**config.mk**
```make
export PLATFORM = asap7
export DESIGN_NAME = apb_mem_completer_flat
export DESIGN_NICKNAME = d
export VERILOG_FILES = /design/src/rtl/apb_mem_completer_if.sv /design/src/rtl/apb_mem_completer.sv /design/src/flat_wrapper.sv
export SDC_FILE = /design/constraint.sdc
export NUM_CORES = 1
export LEC_CHECK = 0
export ABC_AREA = 1
export BUFFER_PORTS_ARGS = -buffer_cell BUFx2_ASAP7_75t_R
export CORE_UTILIZATION = 52
export CORNER = BC
export DETAILED_ROUTE_END_ITERATION = 16
export PLACE_DENSITY = 0.81
export SLEW_MARGIN = 10
export SYNTH_ARGS = -nofsm -noshare
export SYNTH_HDL_FRONTEND = slang
export SYNTH_SLANG_ARGS = --single-unit
```
**constraint.sdc**
```tcl
# times in ps, capacitances in fF
create_clock -name clk -period 227 [get_ports clk]
set_clock_uncertainty 5 [all_clocks]
set_input_delay 22.7 -clock clk [delete_from_list [all_inputs] [get_ports clk]]
set_output_delay 22.7 -clock clk [all_outputs]
set_load 10 [all_outputs]
```
**src/rtl/apb_mem_completer_if.sv**
```systemverilog
// APB bus bundle between the bridge requester port and the memory completer.
// The master modport is the requester side; the slave modport is the completer side.
interface apb_mem_completer_if #(
  parameter int ADDR_WIDTH = 32,
  parameter int DATA_WIDTH = 32
) ();

  logic                    psel;
  logic                    penable;
  logic                    pwrite;
  logic [ADDR_WIDTH-1:0]   paddr;
  logic [DATA_WIDTH-1:0]   pwdata;
  logic [DATA_WIDTH/8-1:0] pstrb;
  logic [DATA_WIDTH-1:0]   prdata;
  logic                    pready;
  logic                    pslverr;

  modport master (
    output psel, penable, pwrite, paddr, pwdata, pstrb,
    input  prdata, pready, pslverr
  );

  modport slave (
    input  psel, penable, pwrite, paddr, pwdata, pstrb,
    output prdata, pready, pslverr
  );

endinterface

```
**src/rtl/apb_mem_completer.sv**
```systemverilog
// APB completer that turns each APB transfer into one strobed memory access.
// Writes complete two cycles after the access phase starts, reads two cycles
// plus the memory read latency, and out-of-range or strobe-less writes complete
// one cycle after the access phase starts with PSLVERR and no memory access.
module apb_mem_completer #(
  parameter int ADDR_WIDTH = 32,
  parameter int DATA_WIDTH = 32,
  parameter int MEM_BYTES  = 256,
  parameter int RD_LATENCY = 1
) (
  input  logic                    clk,
  input  logic                    rst_n,
  apb_mem_completer_if.slave      apb,
  output logic                    mem_wr,
  output logic                    mem_rd,
  output logic [DATA_WIDTH/8-1:0] mem_be,
  output logic [ADDR_WIDTH-1:0]   mem_address,
  output logic [DATA_WIDTH-1:0]   mem_data_in,
  input  logic [DATA_WIDTH-1:0]   mem_data_out
);

  localparam int NB         = DATA_WIDTH / 8;
  localparam int LANE_SHIFT = (NB > 1) ? $clog2(NB) : 0;
  localparam int CNT_W      = 3;

  typedef enum logic [1:0] {
    S_IDLE,
    S_ISSUE,
    S_WAIT,
    S_DONE
  } state_e;

  state_e                state_q;
  logic                  wr_q;
  logic [CNT_W-1:0]      cnt_q;
  logic                  pready_q;
  logic                  pslverr_q;
  logic [DATA_WIDTH-1:0] prdata_q;
  logic                  mem_wr_q;
  logic                  mem_rd_q;
  logic [NB-1:0]         mem_be_q;
  logic [ADDR_WIDTH-1:0] mem_addr_q;
  logic [DATA_WIDTH-1:0] mem_din_q;

  logic                  access_d;
  logic                  bad_d;
  logic [ADDR_WIDTH-1:0] word_addr_d;
  logic                  ack_d;

  // Only the access phase starts a transfer; a setup phase alone is ignored.
  assign access_d    = apb.psel & apb.penable;
  // Range check uses the full byte address; a write with no lanes is refused too.
  assign bad_d       = (apb.paddr >= ADDR_WIDTH'(MEM_BYTES)) ||
                       (apb.pwrite && (apb.pstrb == '0));
  // Sub-word address bits are dropped; lane selection comes from the strobes only.
  assign word_addr_d = apb.paddr >> LANE_SHIFT;

  // Completion is withheld from a requester that has already dropped psel.
  assign ack_d       = pready_q & apb.psel;
  assign apb.pready  = ack_d;
  assign apb.pslverr = ack_d & pslverr_q;
  assign apb.prdata  = ack_d ? prdata_q : '0;

  assign mem_wr      = mem_wr_q;
  assign mem_rd      = mem_rd_q;
  assign mem_be      = mem_be_q;
  assign mem_address = mem_addr_q;
  assign mem_data_in = mem_din_q;

  // Transfer sequencer: accept, issue one memory strobe, wait out read latency, complete.
  always_ff @(posedge clk or negedge rst_n) begin
    if (!rst_n) begin
      state_q    <= S_IDLE;
      wr_q       <= 1'b0;
      cnt_q      <= '0;
      pready_q   <= 1'b0;
      pslverr_q  <= 1'b0;
      prdata_q   <= '0;
      mem_wr_q   <= 1'b0;
      mem_rd_q   <= 1'b0;
      mem_be_q   <= '0;
      mem_addr_q <= '0;
      mem_din_q  <= '0;
    end else begin
      case (state_q)
        S_IDLE: begin
          pready_q  <= 1'b0;
          pslverr_q <= 1'b0;
          prdata_q  <= '0;
          if (access_d) begin
            wr_q       <= apb.pwrite;
            mem_addr_q <= word_addr_d;
            mem_be_q   <= apb.pwrite ? apb.pstrb : '1;
            mem_din_q  <= apb.pwdata;
            if (bad_d) begin
              // Refused transfer: no memory strobe, complete next cycle with error.
              state_q   <= S_DONE;
              pready_q  <= 1'b1;
              pslverr_q <= 1'b1;
            end else begin
              state_q  <= S_ISSUE;
              mem_wr_q <= apb.pwrite;
              mem_rd_q <= ~apb.pwrite;
            end
          end
        end

        S_ISSUE: begin
          mem_wr_q <= 1'b0;
          mem_rd_q <= 1'b0;
          if (wr_q) begin
            state_q  <= S_DONE;
            pready_q <= 1'b1;
          end else if (RD_LATENCY == 0) begin
            // Combinational memory: data is valid alongside the read strobe.
            prdata_q <= mem_data_out;
            state_q  <= S_DONE;
            pready_q <= 1'b1;
          end else begin
            cnt_q   <= CNT_W'(RD_LATENCY);
            state_q <= S_WAIT;
          end
        end

        S_WAIT: begin
          cnt_q <= cnt_q - CNT_W'(1);
          if (cnt_q == CNT_W'(1)) begin
            prdata_q <= mem_data_out;
            state_q  <= S_DONE;
            pready_q <= 1'b1;
          end
        end

        S_DONE: begin
          pready_q  <= 1'b0;
          pslverr_q <= 1'b0;
          prdata_q  <= '0;
          state_q   <= S_IDLE;
        end

        default: begin
          state_q <= S_IDLE;
        end
      endcase
    end
  end

endmodule

```
**src/flat_wrapper.sv**
```systemverilog
// flat-port wrapper written by rule: the top's interface ports become plain ports
module apb_mem_completer_flat 
#(
  parameter int ADDR_WIDTH = 32,
  parameter int DATA_WIDTH = 32,
  parameter int MEM_BYTES  = 256,
  parameter int RD_LATENCY = 1
)
  (clk, rst_n, mem_wr, mem_rd, mem_be, mem_address, mem_data_in, mem_data_out, apb_psel, apb_penable, apb_pwrite, apb_paddr, apb_pwdata, apb_pstrb, apb_prdata, apb_pready, apb_pslverr);
  apb_mem_completer_if #(.ADDR_WIDTH(ADDR_WIDTH), .DATA_WIDTH(DATA_WIDTH)) apb_i ();
  input  logic clk;
  input  logic rst_n;
  output logic mem_wr;
  output logic mem_rd;
  output logic [DATA_WIDTH/8-1:0] mem_be;
  output logic [ADDR_WIDTH-1:0] mem_address;
  output logic [DATA_WIDTH-1:0] mem_data_in;
  input  logic [DATA_WIDTH-1:0] mem_data_out;
  input wire logic [$bits(apb_i.psel)-1:0] apb_psel;
  input wire logic [$bits(apb_i.penable)-1:0] apb_penable;
  input wire logic [$bits(apb_i.pwrite)-1:0] apb_pwrite;
  input wire logic [$bits(apb_i.paddr)-1:0] apb_paddr;
  input wire logic [$bits(apb_i.pwdata)-1:0] apb_pwdata;
  input wire logic [$bits(apb_i.pstrb)-1:0] apb_pstrb;
  output wire logic [$bits(apb_i.prdata)-1:0] apb_prdata;
  output wire logic [$bits(apb_i.pready)-1:0] apb_pready;
  output wire logic [$bits(apb_i.pslverr)-1:0] apb_pslverr;
  assign apb_i.psel = apb_psel;
  assign apb_i.penable = apb_penable;
  assign apb_i.pwrite = apb_pwrite;
  assign apb_i.paddr = apb_paddr;
  assign apb_i.pwdata = apb_pwdata;
  assign apb_i.pstrb = apb_pstrb;
  assign apb_prdata = apb_i.prdata;
  assign apb_pready = apb_i.pready;
  assign apb_pslverr = apb_i.pslverr;
  apb_mem_completer #(.ADDR_WIDTH(ADDR_WIDTH), .DATA_WIDTH(DATA_WIDTH), .MEM_BYTES(MEM_BYTES), .RD_LATENCY(RD_LATENCY)) u_core (.clk(clk), .rst_n(rst_n), .apb(apb_i), .mem_wr(mem_wr), .mem_rd(mem_rd), .mem_be(mem_be), .mem_address(mem_address), .mem_data_in(mem_data_in), .mem_data_out(mem_data_out));
endmodule
```
==> out/results.tsv, run 1 <==
metric	value	unit
Worst Path Max Fanout	34	
Rel. slew slack	72.3	%
Via density	5.95	
syn_area_per_cell	0.146	um^2
gp weighted congestion	0.594	
combinational share of power	57.6	%
chip width	14.1	um
clk slew on worst S/H paths	22	ps
CP Capture Type	output pin	
share of cells above drive strength 1	50.1	%
setup TNS	0	ps
CP bufs+invs	3	
clock share of power	10.4	%
Starting Density	53.3	%
post-synthesis register bit count	108	
drt pass-1 iters	4	
Core Area	144	um^2
Via Count	6712	
CP max-delay cell	DFFASRHQNx1	
CP Class	register to output pin	
WL/cell	1.77	um
final worst path period share	97.9	%
I/O pin count	209	
Psw	2.07	mW
synth top area cells	DFFASRHQNx1, NOR2x1, INVx1	
maximum vdd drop	9780	uV
status	finished, final reports clean	
All-Layer GR Usage	11.9	%
clock sinks	108	
LEAKAGE	53.4	nW
Min Hold Slack	2.79	ps
Final setup viols	0	
nets	1140	
cell area after synthesis	76.5	um^2
Flop pwr share	31.9	%
post-synthesis instance total	523	
CP cell instances	INVx1 > BUFx5 > AND3x1 > BUFx2	
die area	200	um^2
largest net degree at the start of global routing	35	
Clock Path Buffers	2	
GRT Residual Overflow	0	
worst slew pin tran	88.6	ps
P_int	2.21	mW
MaxCap Viol Count	0	
Final min period	222	ps
Fill cells	598	
final hold vios	0	
clk root buf	BUFx4	
vias in the first global route	6449	
Worst Hold Class	input pin to register	
RSZ-0062 raised after global routing	false	
Post-DRT Antenna Nets	0	
dpl hpwl	1260	um
DRT Wirelength	2000	um
CP startpoint kind	register	
switch share	48.4	%
Req. time, crit path	199	ps
Skew-Pair Late Insertion Delay	50	ps
num rows	44	
CTS HTree Levels	3	
Yosys Warn Count	1	
diodes inserted	0	
Synth cell types	32	
Data arrival, critical path	194	ps
residual DRC count	0	
CTS tree	done	
flop2flop setup slack	15	ps
largest stage delay on the critical path	45	ps
initial DRC count	204	
first-pass GRT wire length	3040	um
CP top delay family	buffers and inverters	
post-synthesis sequential area ratio	53.5	%
PortBufs	204	
max-slew violation count	0	
area delta synth->final	48.4	%
Max Fclk	4500	MHz
Synth top area share	53.5	%
Synth area leader	DFFASRHQNx1	
Pwr Density	37600	nW/um^2
CTS buffer count	9	
Die Ht	14.1	um
-- cell families after synthesis --
kind of cell / synth area share [%]
simple gates: 17.8
xor+xnor: 0.419
compound gates: 16.7
flops: 53.5
other cells: 0.114
buf+inv: 11.5
-- synth_stat cells --
master	number
OAI22x1	1
AO21x2	32
INVx1	115
AO32x1	1
DFFASRHQNx1	108
NOR2x1	86
NAND3x1	3
BUFx3	5
XOR2x2	1
AND3x1	34
BUFx2	12
AO22x2	30
TIELOx1	1
BUFx6f	7
BUFx4f	2
AOI22x1	1
OAI21x1	6
XNOR2x2	1
INVx2	1
NAND2x2	3
OA211x2	1
AOI21x1	1
AO21x1	37
NAND2x1	14
INVx3	1
AND2x2	7
OA22x2	2
BUFx12f	4
TIEHIx1	1
AO22x1	2
AND3x2	1
NOR2x2	2
-- placed cells by master, fill, tap and decap left out, drive strengths merged --
| cell | n |
|---|---|
| NAND3 | 3 |
| AOI22 | 1 |
| AO22 | 32 |
| DFFASRHQN | 108 |
| AOI21 | 1 |
| AO32 | 1 |
| XNOR2 | 1 |
| TIEHI | 108 |
| BUF | 437 |
| OAI21 | 6 |
| AND2 | 7 |
| AO21 | 69 |
| NOR2 | 88 |
| OA22 | 2 |
| XOR2 | 1 |
| OAI22 | 1 |
| NAND2 | 17 |
| TIELO | 2 |
| OA211 | 1 |
| AND3 | 35 |
| INV | 119 |
-- state kept, by name (all words and copies together) (netlist names) --
signal / flops
u_core.mem_be: 4
u_core.mem_data_in: 32
u_core.cnt_q: 3
u_core.mem_rd: 1
u_core.wr_q: 1
u_core.mem_wr: 1
u_core.pslverr_q: 1
u_core.pready_q: 1
u_core.state_q: 2
u_core.mem_address: 30
u_core.prdata_q: 32
-- worst min-delay path, delay by kind of cell --
kind	cells	cell delay [ps]
AOI/OAI and AO/OA	1	14
buffers and inverters	3	35
-- final timing paths --
kind	start	to	depth (start not counted)
min in group asynchronous	rst_n	u_core.mem_data_in[29]	4
worst min-delay path	apb_pwdata[18]	u_core.mem_data_in[18]	4
worst max-delay path	u_core.pready_q	apb_prdata[12]	4
worst max register to register	u_core.state_q[0]	u_core.mem_data_in[31]	5
max in group asynchronous	rst_n	u_core.mem_data_in[2]	4
worst min register to register	u_core.pslverr_q	u_core.pslverr_q	1
-- metrics by stage --
stage	utilization [%]	area, um^2	instances	worst slack, ps	power (mW)
after floorplan	-	81.3	631	50.2	3.34
after global placement	67.0	96.3	904	29.2	3.69
after detailed placement	67.0	96.3	904	25.2	3.72
after CTS	77.8	112	1105	4.74	4.23
after global routing	79.0	114	1128	0.688	4.38
final	79.0	114	1128	4.85	4.27
-- area by class of cell --
class	count	area, um^2	area share, %
sequential	108	40.9	36.0
timing repair buffer	423	31.4	27.6
multi-input combinational	266	26.7	23.5
inverter	117	5.16	4.54
tie	110	4.81	4.24
tap	88	2.57	2.26
clock buffer	14	1.87	1.64
clock inverter	2	0.146	0.128
-- routing by layer --
layer,share of wire [%],wire length [um],global-route usage [%]
M2,30,595,23.9
M3,50,1000,24.9
M4,14,271,4.76
M5,6.3,126,4.94
M6,0,0,0
M7,0,0,0
-- repair_timing --
item / 4_1_cts / 5_1_grt
setup buffers: 0 / 1
endpoints found under the setup margin: 1 / 19
resized for setup: 1 / 7
gates cloned: 0 / 0
endpoints found under the hold margin: 121 / 16
hold buffers: 185 / 22
-- power by group through the flow --
stage          Sequential [mW]  Combinational [mW]  Clock, mW
3_3_place_gp              1.38                2.32          0
4_1_cts                   1.36                2.42      0.447
6_report                  1.36                2.46      0.446
3_5_place_dp              1.38                2.34          0
2_1_floorplan             1.34                1.99          0
5_1_grt                   1.38                2.53      0.466
No activity file was read; power rests on OpenSTA's default activity.
==> run 2: changes to the inputs <==
CORE_UTILIZATION = 32   (was 52)
PLACE_DENSITY = 0.54   (was 0.81)
==> run 2 against run 1 <==
  * Register-to-register slack lost 8 ps
  * Global-route usage shrank 4.7 points
  * Wire length shrank 6.9%
  * Sequential power is essentially flat
  * Setup slack gained 1.9 ps
  * Combinational power grew 4%
  * Cell count grew 5.6%
  * Largest power group unchanged
==> out/results.tsv, run 2 (synthesis gave the netlist of run 1 again) <==
metric	value	unit	change
status	finished, final reports clean		
CP cell instances	NAND2x2 > NOR2x2 > BUFx3 > BUFx6f > NOR2x1 > AO21x1 > BUFx2		
Worst Path Max Fanout	32		-5.9%
clk root buf	BUFx4		
Final min period	220	ps	-1.93 ps
RSZ-0062 raised after global routing	false		
Starting Density	32.9	%	-20 points
combinational share of power	59.5	%	+1.9 points
Clock Path Buffers	2		unchanged
CP startpoint kind	register		
pre-CTS WS	25.9	ps	+0.765 ps
Final WS setup	6.78	ps	+1.93 ps
max-slew violation count	0		unchanged
initial DRC count	83		-59%
largest stage delay on the critical path	69	ps	+24 ps
dpl hpwl	1270	um	+1.3%
area occupied by multi-input gates	26.7	um^2	unchanged
Rel. slew slack	72.6	%	+0.31 points
Post-Layout Cell Count	1191		+5.6%
nets	1179		+3.4%
PortBufs	204		unchanged
register area	40.9	um^2	unchanged
DRT Wirelength	1860	um	-6.9%
worst slew pin tran	87.6	ps	-1.00 ps
num rows	56		+27%
placed cells	929		+2.8%
GRT Residual Overflow	0		unchanged
Post-DRT Antenna Nets	0		unchanged
CP Capture Type	register		
switch share	47.9	%	-0.43 points
diodes inserted	0		unchanged
Skew-Pair Late Insertion Delay	50	ps	about the same
Final setup viols	0		unchanged
P_int	2.25	mW	+2.1%
drt pass-1 iters	3		-1
vias in the first global route	5955		-7.7%
gp weighted congestion	0.531		-11%
commonest cells after routing, fill and taps aside	BUFx2, INVx1, DFFASRHQNx1, TIEHIx1, NOR2x1		
commonest non-fill, non-tap cell in the layout	BUFx2		
clock share of power	9.1	%	-1.3 points
Util after Layout	50.4	%	-29 points
CTS HTree Levels	3		unchanged
clk slew on worst S/H paths	24	ps	+3 ps
setup TNS	0	ps	unchanged
chip width	17.5	um	+24%
Via Count	6504		-3.1%
Req. time, crit path	261	ps	+61 ps
die area	305	um^2	+53%
Fill cells	1310		+120%
CP max-delay cell	DFFASRHQNx1		
CTS buffer count	9		unchanged
final worst path period share	97.0	%	-0.85 points
Max Fclk	4540	MHz	+0.88%
Die Ht	17.5	um	+24%
Flop pwr share	31.4	%	-0.5 points
residual DRC count	0		unchanged
I/O pin count	209		unchanged
share of cells above drive strength 1	51.9	%	+1.8 points
final hold vios	0		unchanged
first-pass GRT wire length	2840	um	-6.5%
Core Area	233	um^2	+62%
Psw	2.07	mW	+0.31%
WL/cell	1.56	um	-12%
Data arrival, critical path	254	ps	+59 ps
flop2flop setup slack	7	ps	-8 ps
CTS tree	done		
Pwr Density	36900	nW/um^2	-2.0%
Min Hold Slack	3.03	ps	+0.244 ps
LEAKAGE	55.3	nW	+3.6%
MaxCap Viol Count	0		unchanged
maximum vdd drop	8480	uV	-13%
largest net degree at the start of global routing	70		+100%
Via density	5.46		-8.2%
CP Class	register to register		
Worst Hold Class	input pin to register		
clock sinks	108		unchanged
All-Layer GR Usage	7.20	%	-4.7 points
area delta synth->final	53.2	%	
run 2: power groups by stage:
stage,clock (mW),combinational (mW),sequential (mW)
finish,0.392,2.57,1.36
global route,0.421,2.67,1.38
CTS,0.404,2.56,1.36
detailed placement,0,2.38,1.38
global placement,0,2.37,1.38
floorplan,0,1.99,1.34
run 2: final timing paths:
check                             startpoint                endpoint  cells after the start
hold / removal                apb_pwdata[13]  u_core.mem_data_in[13]                      4
hold reg to reg             u_core.pslverr_q        u_core.pslverr_q                      1
max in group asynchronous              rst_n  u_core.mem_data_in[30]                      5
setup / recovery           u_core.state_q[0]   u_core.mem_data_in[3]                      7
min in group asynchronous              rst_n  u_core.mem_data_in[28]                      5
setup reg to reg           u_core.state_q[0]   u_core.mem_data_in[3]                      7
run 2: area by class of cell:
type                    count  share of cell area [%]
well taps                 112                    2.78
repair buffers            462                    29.6
tie cells                 110                    4.10
clock buffers              11                    1.04
flip-flops and latches    108                    34.9
multi-input cells         266                    22.8
clock inverters             5                   0.361
inverters                 117                    4.40
run 2: metal layers:
layer | up-vias | GRT usage [%] | wire length [um]
M1 | 2606 | - | -
M2 | 3425 | 15.7 | 734
M3 | 363 | 13.3 | 836
M4 | 110 | 3.95 | 202
M5 | 0 | 2.68 | 87
M6 | 0 | 0 | 0
M7 | - | 0 | 0
run 2: repair_timing:
action | CTS | global route
gates resized for setup | 2 | 1
endpoints found under the setup margin | 33 | 34
pin swaps | 0 | 0
setup buffers | 0 | 1
endpoints found under the hold margin | 126 | 58
hold buffers | 190 | 55
run 2: critical path, delay by kind of cell, from the launching register on:
family / cells / cell delay (ps)
AO/OA/AOI/OAI: 1 / 13
flip-flops: 1 / 69
AND/OR/NAND/NOR: 3 / 53
buffers and inverters: 3 / 54
run 2: per-stage QoR:
stage,power (mW),cell area [um^2]
final,4.32,117
after global routing,4.47,117
after CTS,4.32,113
after detailed placement,3.75,97.7
after global placement,3.75,97.7
after floorplan,3.34,81.3
==> run 3: changes to the inputs <==
PLACE_DENSITY = 0.53   (was 0.54)
==> run 3 against run 2 <==
  * Sequential share of layout area shrank 0.56 points
  * Sequential cell count did not move
  * Register-to-register slack improved by 14 ps
  * Setup slack better by 2.3 ps
  * Cell area increased by 1.6%
  * Core utilization increased by 0.83 points
  * Fmax is 1.1% higher
  * Worst hold slack better by 0.23 ps
  * Power up 2.0%
  * Combinational power is 3% higher
  * Cell count rose by 1.8%
  * Global-route usage up 0.24 points
==> out/results.tsv, run 3 (synthesis gave the netlist of run 1 again) <==
metric	value	unit	change
maximum vdd drop	8030	uV	-5.3%
share of cells above drive strength 1	52.9	%	+1.0 points
Tot Pwr	4.41	mW	+2.0%
Req. time, crit path	199	ps	-61 ps
Post-DRT Antenna Nets	0		unchanged
max-slew violation count	0		unchanged
status	finished, final reports clean		
RSZ-0062 raised after global routing	false		
Final min period	218	ps	-2.31 ps
Die Ht	17.5	um	unchanged
PortBufs	204		unchanged
commonest cells after routing, fill and taps aside	BUFx2, INVx1, DFFASRHQNx1, TIEHIx1, NOR2x1		
routed wl M3	894	um	+6.9%
Worst Hold Class	input pin to register		
Max Fclk	4590	MHz	+1.1%
Via Count	6688		+2.8%
All-Layer GR Usage	7.44	%	+0.24 points
commonest non-fill, non-tap cell in the layout	BUFx2		
largest net degree at the start of global routing	60		-14%
Via density	5.52		+1.0%
MaxCap Viol Count	0		unchanged
Post-Layout Cell Count	1212		+1.8%
final hold vios	0		unchanged
residual DRC count	0		unchanged
Worst Path Max Fanout	11		-66%
WL/cell	1.59	um	+1.7%
dpl hpwl	1350	um	+6.6%
first-pass GRT wire length	2970	um	+4.7%
Post-DP Area	97.7	um^2	unchanged
Skew-Pair Late Insertion Delay	50	ps	about the same
LEAKAGE	56.7	nW	+2.5%
diodes inserted	0		unchanged
drt pass-1 iters	3		unchanged
GRT Residual Overflow	0		unchanged
Final setup viols	0		unchanged
Min Hold Slack	3.26	ps	+0.230 ps
Rel. slew slack	73.4	%	+0.76 points
CTS tree	done		
worst slew pin tran	85.2	ps	-2.44 ps
Core Area	233	um^2	unchanged
Data arrival, critical path	190	ps	-64 ps
Pwr Density	37000	nW/um^2	+0.38%
CTS buffer count	9		unchanged
clk root buf	BUFx4		
clock sinks	108		unchanged
DRT Wirelength	1930	um	+3.5%
die area	305	um^2	unchanged
CTS HTree Levels	3		unchanged
final worst path period share	96.0	%	-1.0 points
M2 wire length	745	um	+1.5%
Finished Cell Area	119	um^2	+1.6%
clk slew on worst S/H paths	24	ps	about the same
num rows	56		unchanged
vias in the first global route	6418		+7.8%
Util after Layout	51.2	%	+0.83 points
nets	1200		+1.8%
initial DRC count	83		unchanged
flop2flop setup slack	20	ps	+14 ps
gp weighted congestion	0.541		+1.8%
CP startpoint kind	register		
area delta synth->final	55.7	%	
CP Class	register to output pin		
setup TNS	0	ps	unchanged
Starting Density	32.9	%	unchanged
CP Capture Type	output pin		
Final WS setup	9.09	ps	+2.31 ps
Clock Path Buffers	2		unchanged
pre-CTS WS	23.7	ps	-2.18 ps
chip width	17.5	um	unchanged
I/O pin count	209		unchanged
placed cells	931		+0.22%
Routed M4 length	196	um	-3.0%
==> run 3: cell types whose count changed in the layout (fill, tap and decap cells not counted) <==
cell          previous run  this run
INVx1                  115       114
CKINVDCx6p67             0         1
INVx4                    0         1
BUFx6f                   8         7
INVx2                    1         2
BUFx8                    0         1
BUFx5                    1         0
BUFx2                  450       465
INVx3                    4         2
BUFx3                    3        10
==> run 3: layer usage <==
metal  part of all wire (%)  vias up  GRT usage (%)
M6                        0        0              0
M5                      4.6        0           2.77
M7                        0        -              0
M3                       46      382           14.1
M4                       10      102           3.85
M2                       39     3556           16.1
M1                        -     2648              -
==> run 3: worst paths after layout <==
kind,depth (start not counted),start,endpoint
max,4,u_core.pready_q,apb_prdata[1]
min,4,mem_data_out[17],u_core.prdata_q[17]
max reg2reg,6,u_core.cnt_q[0],u_core.prdata_q[9]
min reg2reg,1,u_core.pslverr_q,u_core.pslverr_q
max in group asynchronous,5,rst_n,u_core.prdata_q[10]
min in group asynchronous,4,rst_n,u_core.mem_data_in[2]
==> run 3: worst max-delay path: stages (launching register included) <==
cell and delay, ps:
DFFASRHQNx1 48, INVx2 18, BUFx3 23, AND3x1 20, BUFx2 27
==> run 3: timing repair <==
action | in CTS | in global routing
resized for setup | 1 | 0
setup buffers | 0 | 4
hold endpoints to repair | 123 | 65
endpoints found under the setup margin | 29 | 47
hold buffers | 190 | 71
cloned | 0 | 0
==> run 3: area by class of cell <==
class | count | area [um^2]
tie cells | 110 | 4.81
well taps | 112 | 3.27
multi-input cells | 266 | 26.7
clock inverters | 5 | 0.714
repair buffers | 483 | 36.2
inverters | 117 | 5.18
flip-flops and latches | 108 | 40.9
fillers | 1243 | 113
clock buffers | 11 | 1.33
==> run 3: power by group <==
part	leakage [nW]	switching, mW	internal, mW
Combinational	43.1	1.64	1.01
Clock	1.46	0.259	0.164
Sequential	12.1	0.212	1.13
Total	56.7	2.11	2.30
